==> src/rtl/mem_arbiter_if.sv <==
// Bus bundle between the CPU port, the DMA/loader port, the RAM macro and mem_arbiter.
// The slave modport is the arbiter's view; master is the requester/RAM side.
interface mem_arbiter_if #(
  parameter int AW = 9,
  parameter int DW = 16
);
  logic [1:0]    cpu_cmd;
  logic [AW-1:0] cpu_addr;
  logic [DW-1:0] cpu_wdata;
  logic [DW-1:0] cpu_rdata;
  logic          cpu_ack;

  logic [1:0]    dma_cmd;
  logic [AW-1:0] dma_addr;
  logic [DW-1:0] dma_wdata;
  logic [DW-1:0] dma_rdata;
  logic          dma_ack;

  logic [AW-1:0] ram_addr;
  logic          ram_we;
  logic [DW-1:0] ram_wdata;
  logic [DW-1:0] ram_rdata;

  modport slave (
    input  cpu_cmd, cpu_addr, cpu_wdata, dma_cmd, dma_addr, dma_wdata, ram_rdata,
    output cpu_rdata, cpu_ack, dma_rdata, dma_ack, ram_addr, ram_we, ram_wdata
  );

  modport master (
    output cpu_cmd, cpu_addr, cpu_wdata, dma_cmd, dma_addr, dma_wdata, ram_rdata,
    input  cpu_rdata, cpu_ack, dma_rdata, dma_ack, ram_addr, ram_we, ram_wdata
  );
endinterface

==> src/rtl/mem_arbiter.sv <==
// Two-port arbiter/sequencer for the shared single-port synchronous RAM.
// Define MEM_ARB_RR_EN for round-robin tie breaking; default is fixed CPU priority.
module mem_arbiter #(
  parameter int AW = 9,
  parameter int DW = 16
) (
  input  logic          clk,
  input  logic          reset,
  mem_arbiter_if.slave  bus,
  output logic          busy,
  output logic          owner
);

  localparam logic [1:0] CMD_READ  = 2'b01;
  localparam logic [1:0] CMD_WRITE = 2'b10;

  typedef enum logic [1:0] {IDLE, ACCESS, WAIT, RESP} state_t;

  state_t        state, state_next;
  logic          op_write;
  logic          cpu_req, dma_req;
  logic          tie_dma;
  logic          grant_dma;
  logic [1:0]    win_cmd;
  logic [AW-1:0] win_addr;
  logic [DW-1:0] win_wdata;

`ifdef MEM_ARB_RR_EN
  logic rr_last;

  always_ff @(posedge clk) begin
    if (reset) begin
      rr_last <= 1'b1;
    end else if (state == IDLE && state_next == ACCESS) begin
      rr_last <= grant_dma;
    end
  end

  // On a tie the port that was not granted last wins.
  assign tie_dma = ~rr_last;
`else
  assign tie_dma = 1'b0;
`endif

  always_comb begin
    cpu_req    = (bus.cpu_cmd == CMD_READ) || (bus.cpu_cmd == CMD_WRITE);
    dma_req    = (bus.dma_cmd == CMD_READ) || (bus.dma_cmd == CMD_WRITE);
    grant_dma  = 1'b0;
    state_next = state;
    case (state)
      IDLE: begin
        if (cpu_req || dma_req) begin
          state_next = ACCESS;
          grant_dma  = dma_req && (!cpu_req || tie_dma);
        end
      end
      ACCESS:  state_next = op_write ? RESP : WAIT;
      WAIT:    state_next = RESP;
      RESP:    state_next = IDLE;
      default: state_next = IDLE;
    endcase
    win_cmd   = grant_dma ? bus.dma_cmd   : bus.cpu_cmd;
    win_addr  = grant_dma ? bus.dma_addr  : bus.cpu_addr;
    win_wdata = grant_dma ? bus.dma_wdata : bus.cpu_wdata;
  end

  // ram_addr/ram_wdata double as the latched request; they hold until the next grant.
  always_ff @(posedge clk) begin
    if (reset) begin
      state         <= IDLE;
      op_write      <= 1'b0;
      owner         <= 1'b0;
      busy          <= 1'b0;
      bus.ram_addr  <= '0;
      bus.ram_wdata <= '0;
      bus.ram_we    <= 1'b0;
      bus.cpu_ack   <= 1'b0;
      bus.dma_ack   <= 1'b0;
      bus.cpu_rdata <= '0;
      bus.dma_rdata <= '0;
    end else begin
      state       <= state_next;
      busy        <= (state_next != IDLE);
      bus.ram_we  <= 1'b0;
      bus.cpu_ack <= 1'b0;
      bus.dma_ack <= 1'b0;

      if (state == IDLE && state_next == ACCESS) begin
        owner         <= grant_dma;
        op_write      <= (win_cmd == CMD_WRITE);
        bus.ram_addr  <= win_addr;
        bus.ram_wdata <= win_wdata;
        bus.ram_we    <= (win_cmd == CMD_WRITE);
      end

      if (state == WAIT) begin
        if (owner) bus.dma_rdata <= bus.ram_rdata;
        else       bus.cpu_rdata <= bus.ram_rdata;
      end

      if (state_next == RESP) begin
        bus.cpu_ack <= ~owner;
        bus.dma_ack <= owner;
      end
    end
  end

endmodule

==> src/flat_wrapper.sv <==
// flat-port wrapper written by rule: the top's interface ports become plain ports
module mem_arbiter_flat 
#(
  parameter int AW = 9,
  parameter int DW = 16
)
  (clk, reset, busy, owner, bus_cpu_cmd, bus_cpu_addr, bus_cpu_wdata, bus_dma_cmd, bus_dma_addr, bus_dma_wdata, bus_ram_rdata, bus_cpu_rdata, bus_cpu_ack, bus_dma_rdata, bus_dma_ack, bus_ram_addr, bus_ram_we, bus_ram_wdata);
  mem_arbiter_if #(.AW(AW), .DW(DW)) bus_i ();
  input  logic clk;
  input  logic reset;
  output logic busy;
  output logic owner;
  input wire logic [$bits(bus_i.cpu_cmd)-1:0] bus_cpu_cmd;
  input wire logic [$bits(bus_i.cpu_addr)-1:0] bus_cpu_addr;
  input wire logic [$bits(bus_i.cpu_wdata)-1:0] bus_cpu_wdata;
  input wire logic [$bits(bus_i.dma_cmd)-1:0] bus_dma_cmd;
  input wire logic [$bits(bus_i.dma_addr)-1:0] bus_dma_addr;
  input wire logic [$bits(bus_i.dma_wdata)-1:0] bus_dma_wdata;
  input wire logic [$bits(bus_i.ram_rdata)-1:0] bus_ram_rdata;
  output wire logic [$bits(bus_i.cpu_rdata)-1:0] bus_cpu_rdata;
  output wire logic [$bits(bus_i.cpu_ack)-1:0] bus_cpu_ack;
  output wire logic [$bits(bus_i.dma_rdata)-1:0] bus_dma_rdata;
  output wire logic [$bits(bus_i.dma_ack)-1:0] bus_dma_ack;
  output wire logic [$bits(bus_i.ram_addr)-1:0] bus_ram_addr;
  output wire logic [$bits(bus_i.ram_we)-1:0] bus_ram_we;
  output wire logic [$bits(bus_i.ram_wdata)-1:0] bus_ram_wdata;
  assign bus_i.cpu_cmd = bus_cpu_cmd;
  assign bus_i.cpu_addr = bus_cpu_addr;
  assign bus_i.cpu_wdata = bus_cpu_wdata;
  assign bus_i.dma_cmd = bus_dma_cmd;
  assign bus_i.dma_addr = bus_dma_addr;
  assign bus_i.dma_wdata = bus_dma_wdata;
  assign bus_i.ram_rdata = bus_ram_rdata;
  assign bus_cpu_rdata = bus_i.cpu_rdata;
  assign bus_cpu_ack = bus_i.cpu_ack;
  assign bus_dma_rdata = bus_i.dma_rdata;
  assign bus_dma_ack = bus_i.dma_ack;
  assign bus_ram_addr = bus_i.ram_addr;
  assign bus_ram_we = bus_i.ram_we;
  assign bus_ram_wdata = bus_i.ram_wdata;
  mem_arbiter #(.AW(AW), .DW(DW)) u_core (.clk(clk), .reset(reset), .bus(bus_i), .busy(busy), .owner(owner));
endmodule
==> config.mk <==
export PLATFORM = asap7
export DESIGN_NAME = mem_arbiter_flat
export DESIGN_NICKNAME = d
export VERILOG_FILES = /design/src/rtl/mem_arbiter_if.sv /design/src/rtl/mem_arbiter.sv /design/src/flat_wrapper.sv
export SDC_FILE = /design/constraint.sdc
export NUM_CORES = 1
export LEC_CHECK = 0
export BUFFER_PORTS_ARGS = -buffer_cell BUFx2_ASAP7_75t_R
export CORE_AREA = 1 1 10.5 10.7
export CORNER = BC
export DETAILED_ROUTE_END_ITERATION = 8
export DIE_AREA = 0 0 11.5 11.7
export PLACE_DENSITY = 0.84
export SKIP_LAST_GASP = 1
export SYNTH_ARGS = -nofsm -noshare
export SYNTH_HDL_FRONTEND = slang
export SYNTH_SLANG_ARGS = --single-unit
export TNS_END_PERCENT = 1
==> constraint.sdc <==
# times in ps, capacitances in fF
create_clock -name clk -period 190 [get_ports clk]
set_input_delay 38 -clock clk [delete_from_list [all_inputs] [get_ports clk]]
set_output_delay 38 -clock clk [all_outputs]
set_load 1 [all_outputs]
==> summary.txt, run 1 <==
Drt
  • Residual DRC: 0
  • Antenna Nets Post-Route: 0
  • DR iter-0 viols: between 100 and 150
  • Pre-antenna DRT Iters: 4
  • Routed WL per cell: roughly 1.7 µm
  • M2 WL: 324 µm
  • Via/cell ratio: 6.303
  • M4 Wirelength: 87 µm
  • Total routed wirelength: roughly 930 µm
  • Via count: 3498
  • M3 wire len: around 440 µm

STA
  • Crit share post-route: between 90% and 100%
  • Worst clock skew: 2.869 ps
  • F_max: 5530 MHz
  • Max_slew headroom: roughly four fifths
  • Final setup fails: 0
  • Final slew viol count: 0
  • Final TNS setup: 0 ps
  • Final hold violation count: 0
  • Hold WS: 6.256 ps
  • Slew at the pin closest to its max-slew limit: 68.95 ps
  • RSZ-0062 raised after global routing: false
  • Final Worst Setup Slack: ~9.2 ps
  • Final min period: around 180 ps

Placed design
  • RD Place Congestion: between 0.5 and 0.6
  • Hpwl dp: approximately 710 µm
  • Placed Cells: 539
  • Pre-CTS WS: between 5 and 6 ps
  • Buffers on Ports: between 100 and 150

Finish
  • Commonest non-fill, non-tap cell in the layout: BUFx2
  • Register area: 18.95 µm²
  • Final cell count without fillers: between 500 and 600
  • Final nets: 552
  • Most frequent cells in the layout: 145 x BUFx2, 66 x INVx1, 65 x DFFHQNx1
  • Share of layout cells above drive strength 1: a little under half
  • Footprint of the multi-input gates: around 20 µm²
  • Area delta synth->final: 25.37%
  • Ant. Diodes: 0
  • Fillers: between 500 and 600

Floorplan
  • # rows: 35
  • Die width: around 12 µm
  • Initial Util: 50.45%
  • IO Count: 134
  • Die area: around 130 µm²
  • Die height: roughly 12 µm
  • Placeable Area: a little under 90 µm²

Pwr
  • Seq pwr share: between 40% and 50%
  • Sw Ratio: between 30% and 40%
  • Internal power: roughly 1.4 mW
  • Power density over the cells: 38280 nW/µm²
  • Static Leak: between 30 and 40 nW
  • Max IR drop VDD: 8.964 mV
  • Net Switching: roughly 0.76 mW
  • Gate power share: a little under half
  • Clock power share: approximately 14%

Global route
  • Vias in the first global route: about 3500
  • All-Layer GR Usage: about 8.6%
  • Pin count of the biggest net entering global routing: 35
  • First-pass GRT wire length: 1.539 mm
  • GRT Residual Overflow: 0

Clock network
  • Clock Root Buffer: BUFx2
  • Hold Buf Count CTS: 0
  • Clock Sink Count: 65
  • Postcts setup bufs: 0
  • Num CTS Buffers: 9
  • Bufs on Longest Clock Path: 2
  • Clock-pin transition on the worst setup and hold timing paths: about 21 ps
  • Cts repair resizes: 0
  • Htree depth: 3
  • CTS tree: built
  • Worst skew pair latency: 43 ps

Synthesis
  • Synthesized instance count: 355
  • Synth top area share: a little over two fifths
  • Synthesized area per cell: roughly 0.13 µm²
  • Mapped Area: 45.05 µm²
  • Yosys reg bits: 65
  • Yosys warning count: 1
  • Cell variety after synth: 28
  • Top cells by area, synth: DFFHQNx1 42%, NAND2x1 12%, OA211x2 8.3%
  • Register area share after synthesis: 42.07%
  • Synth area leader: DFFHQNx1
  • Syn nets: ~430

Min path
  • Hold Path Class: input port to flip-flop
  • Worst Hold Depth: 2
  • Hold endpoint: u_core.state[0]$_SDFF_PP0_
  • Hold_sp: reset

Worst setup path
  • FF-to-FF path depth: 5
  • Worst EP arrival: ~220 ps
  • WP buf/inv: 1
  • Reg2reg start: u_core.state[0]$_SDFF_PP0_
  • CP Class: flip-flop to flip-flop
  • Worst R2R Setup Slack: about 9.2 ps
  • Worst path max stage delay: 56 ps
  • CP cell instances: NAND2x1 -> AO21x1 -> BUFx6f -> AO221x1 -> AND3x2
  • Critical Path Slowest Stage Cell: DFFHQNx1
  • Required @ worst endpoint: around 230 ps
  • Family with the most delay on the worst path: flip-flops
  • FF-to-FF End: u_core.bus.ram_wdata[14]$_SDFFE_PP0P_
  • Critical path capture point type: flip-flop
  • CP Max Fanout: 30
  • CP Launch Type: flip-flop
  • Crit path depth: 5

Job
  • Maxcap violations: 0

Outcome
  • Status: finished, final reports clean
==> Yosys cell counts <==
library cell and instances:
OA211x2 32, INVx2 1, XNOR2x1 1, AOI21x1 2, AO21x1 3, NOR2x1 3, BUFx12f 1, AO32x1 1
OAI22x1 1, OR2x2 2, DFFHQNx1 65, AND3x1 28, AO22x1 1, OAI21x1 1, OA21x2 1, OR3x1 4
AND3x2 22, BUFx6f 5, NAND2x1 60, NAND3x2 1, AND2x2 3, BUFx3 4, XOR2x1 1, INVx1 66
AO221x1 25, BUFx2 19, AND2x4 1, XNOR2x2 1
==> flip-flops by register name, indices dropped and copies added (netlist names) <==
register	flops
u_core.bus.cpu_ack	1
u_core.bus.cpu_rdata	16
u_core.bus.dma_ack	1
u_core.bus.dma_rdata	16
u_core.bus.ram_addr	9
u_core.bus.ram_wdata	16
u_core.bus.ram_we	1
u_core.busy	1
u_core.op_write	1
u_core.owner	1
u_core.state	2
==> metrics by stage <==
| stage | power [mW] | cell area, µm² | util, % |
|---|---|---|---|
| detailed placement | 1.895 | 55.23 | 61.84 |
| global placement | 1.883 | 55.23 | 61.84 |
| CTS | 2.172 | 56.48 | 63.25 |
| global route | 2.246 | 56.48 | 63.25 |
| finish | 2.162 | 56.48 | 63.25 |
| floorplan | 1.712 | 45.05 | - |
==> worst max path at each step <==
stage / start / endpoint
global placement: bus_cpu_cmd[0] / u_core.bus.ram_wdata[12]$_SDFFE_PP0P_
detailed placement: bus_cpu_cmd[0] / u_core.bus.ram_wdata[14]$_SDFFE_PP0P_
finish: u_core.state[0]$_SDFF_PP0_ / u_core.bus.ram_wdata[14]$_SDFFE_PP0P_
global route: u_core.state[0]$_SDFF_PP0_ / u_core.bus.ram_wdata[8]$_SDFFE_PP0P_
CTS: u_core.state[0]$_SDFF_PP0_ / u_core.bus.ram_wdata[14]$_SDFFE_PP0P_
floorplan: u_core.state[1]$_SDFF_PP0_ / u_core.bus.ram_addr[8]$_SDFFE_PP0P_
==> cells by family (layout without fill, tap and decap cells) <==
family	count (synthesis)	count (layout)	synth area share (%)
and+or+nand+nor	124	124	25.37
buffers and inverters	96	226	12.59
AOI/OAI and AO/OA	67	67	18.83
DFF	65	65	42.07
xor gates and xnor gates	3	3	1.133
==> power by group through the flow <==
| stage | combinational (mW) | sequential [mW] | clock [mW] |
|---|---|---|---|
| 2_1_floorplan | 0.828 | 0.884 | 0 |
| 3_3_place_gp | 0.985 | 0.899 | 0 |
| 3_5_place_dp | 0.995 | 0.900 | 0 |
| 4_1_cts | 0.997 | 0.879 | 0.296 |
| 5_1_grt | 1.05 | 0.889 | 0.310 |
| 6_report | 0.991 | 0.878 | 0.293 |
==> routing by layer <==
metal / part of all wire (%) / global-route usage (%)
M7: 0 / 0
M6: 0 / 0
M5: 8.2 / 4.552
M4: 9.3 / 2.792
M3: 48 / 17.10
M2: 35 / 18.00
==> area by class of cell <==
class | instances | share of cell area (%)
Timing Repair Buffer | 143 | 19.23
Multi-Input combinational cell | 194 | 36.16
Sequential cell | 65 | 33.56
Tap cell | 70 | 3.614
Clock inverter | 2 | 0.2581
Clock buffer | 14 | 1.962
Inverter | 67 | 5.214
No activity file was read; power rests on OpenSTA's default activity.
==> run 2, diff against run 1 <==
--- a/config.mk
+++ b/config.mk
@@ -5,7 +5,7 @@
 export SDC_FILE = /design/constraint.sdc
 export NUM_CORES = 1
 export LEC_CHECK = 0
-export BUFFER_PORTS_ARGS = -buffer_cell BUFx2_ASAP7_75t_R
+export BUFFER_PORTS_ARGS = -buffer_cell BUFx3_ASAP7_75t_R
 export CORE_AREA = 1 1 10.5 10.7
 export CORNER = BC
 export DETAILED_ROUTE_END_ITERATION = 8
==> summary.txt, run 2 (synthesized netlist as in run 1, its figures left out) <==
Drt
  • Via/cell ratio: 6.282
  • M3 wire len: 443 µm
  • M2 WL: 323 µm
  • Routed WL per cell: 1.686 µm
  • Total routed wirelength: around 950 µm
  • Pre-antenna DRT Iters: 4
  • M4 Wirelength: 90 µm
  • Residual DRC: 0
  • DR iter-0 viols: ~100
  • Via count: 3524
  • Antenna Nets Post-Route: 0

Global route
  • Vias in the first global route: 3517
  • Pin count of the biggest net entering global routing: 36
  • All-Layer GR Usage: between 8 and 9%
  • GRT Residual Overflow: 0
  • First-pass GRT wire length: approximately 1.5 mm

Finish
  • Final cell count without fillers: 561
  • Register area: 18.95 µm²
  • Biggest regs: u_core.bus.cpu_rdata (16), u_core.bus.dma_rdata (16), u_core.bus.ram_wdata (16)
  • Commonest non-fill, non-tap cell in the layout: BUFx3
  • Cell area after layout: ~60 µm²
  • Final nets: around 560
  • Share of layout cells above drive strength 1: 46.64%
  • Final Core Density: around 67%
  • Footprint of the multi-input gates: about 20 µm²
  • Most frequent cells in the layout: 142 x BUFx3, 66 x INVx1, 65 x DFFHQNx1
  • Fillers: approximately 500
  • Area delta synth->final: 33.01%
  • Ant. Diodes: 0

Outcome
  • Status: finished, final reports clean

Worst setup path
  • CP Launch Type: flip-flop
  • CP Max Fanout: 26
  • Critical path capture point type: flip-flop
  • Worst EP arrival: 217 ps
  • Worst R2R Setup Slack: 10 ps
  • CP Class: flip-flop to flip-flop
  • Required @ worst endpoint: between 200 and 250 ps

Clock network
  • Clock Root Buffer: BUFx2
  • CTS tree: built
  • Htree depth: 3
  • Num CTS Buffers: 9
  • Worst skew pair latency: roughly 45 ps
  • Bufs on Longest Clock Path: 2
  • Postcts setup bufs: 0
  • Clock Sink Count: 65
  • Clock-pin transition on the worst setup and hold timing paths: 28 ps

Placed design
  • RD Place Congestion: about 0.54
  • Hpwl dp: around 730 µm
  • Placed inst area: about 58 µm²
  • Pre-CTS WS: ~11 ps
  • Buffers on Ports: around 130
  • Placed Cells: approximately 540

STA
  • RSZ-0062 raised after global routing: false
  • Final slew viol count: 0
  • Slew at the pin closest to its max-slew limit: roughly 66 ps
  • Final setup fails: 0
  • Final hold violation count: 0
  • Worst clock skew: around 3.5 ps
  • Final Worst Setup Slack: between 9 and 10 ps
  • Max_slew headroom: 79.35%
  • F_max: approximately 5600 MHz
  • Crit share post-route: 94.78%
  • Hold WS: around 9.5 ps
  • Final TNS setup: 0 ps
  • Final min period: 180.1 ps

Job
  • Maxcap violations: 0

Pwr
  • Seq pwr share: a little over a third
  • Gate power share: between 40 and 50%
  • Power density over the cells: slightly above 40000 nW/µm²
  • Total Power: roughly 2.4 mW
  • Static Leak: 39.31 nW
  • Net Switching: about 0.8 mW
  • Max IR drop VDD: between 10 and 15 mV
  • Sw Ratio: 32.30%
  • Clock power share: about a fifth
  • Internal power: ~1.6 mW

Floorplan
  • Die height: 11.70 µm
  • # rows: 35
  • Die area: around 130 µm²
  • IO Count: roughly 130
  • Placeable Area: between 80 and 90 µm²
  • Die width: 11.50 µm
  • Initial Util: 50.45%

Min path
  • Hold Path Class: input port to flip-flop
[run 2: power by group through the flow]
stage	Clock [mW]	Combinational [mW]	Sequential [mW]
2_1_floorplan	0	0.828	0.884
3_3_place_gp	0	1.06	0.898
3_5_place_dp	0	1.07	0.900
4_1_cts	0.474	1.08	0.878
5_1_grt	0.490	1.13	0.887
6_report	0.472	1.07	0.876
[run 2: layout make-up]
| cell class | count | area share (%) |
|---|---|---|
| inverters | 67 | 4.915 |
| clock buffers | 15 | 3.528 |
| flip-flops and latches | 65 | 31.63 |
| multi-input cells | 194 | 34.09 |
| repair buffers | 149 | 22.31 |
| clock inverters | 1 | 0.1217 |
| well taps | 70 | 3.406 |
[run 2: path summary, 6_finish.rpt]
path,from,endpoint,cells past startpoint
max,u_core.state[0]$_SDFF_PP0_,u_core.bus.ram_wdata[15]$_SDFFE_PP0P_,4
min,bus_ram_rdata[12],u_core.bus.dma_rdata[12]$_SDFFE_PP0P_,2
max reg2reg,u_core.state[0]$_SDFF_PP0_,u_core.bus.ram_wdata[15]$_SDFFE_PP0P_,4
min reg2reg,u_core.owner$_SDFFE_PP0P_,u_core.bus.dma_ack$_SDFF_PP0_,1
[run 2: metal layers]
layer | track usage (%) | vias to the layer above | part of all wire (%)
M1 | - | 1438 | -
M2 | 18.02 | 1757 | 34
M3 | 16.92 | 234 | 47
M4 | 2.969 | 95 | 9.5
M5 | 5.110 | 0 | 9.4
M6 | 0 | 0 | 0
M7 | 0 | - | 0
[run 2: repair_timing]
item,CTS,global route
endpoints found under the hold margin,1,0
resized for setup,0,0
setup endpoints to repair,0,0
hold buffers,1,0
[run 2: critical path, cell delays in order (launching register included)]
cell and delay [ps]:
DFFHQNx1 56, AND2x2 29, NAND3x2 33, AO221x1 29, AND3x2 20
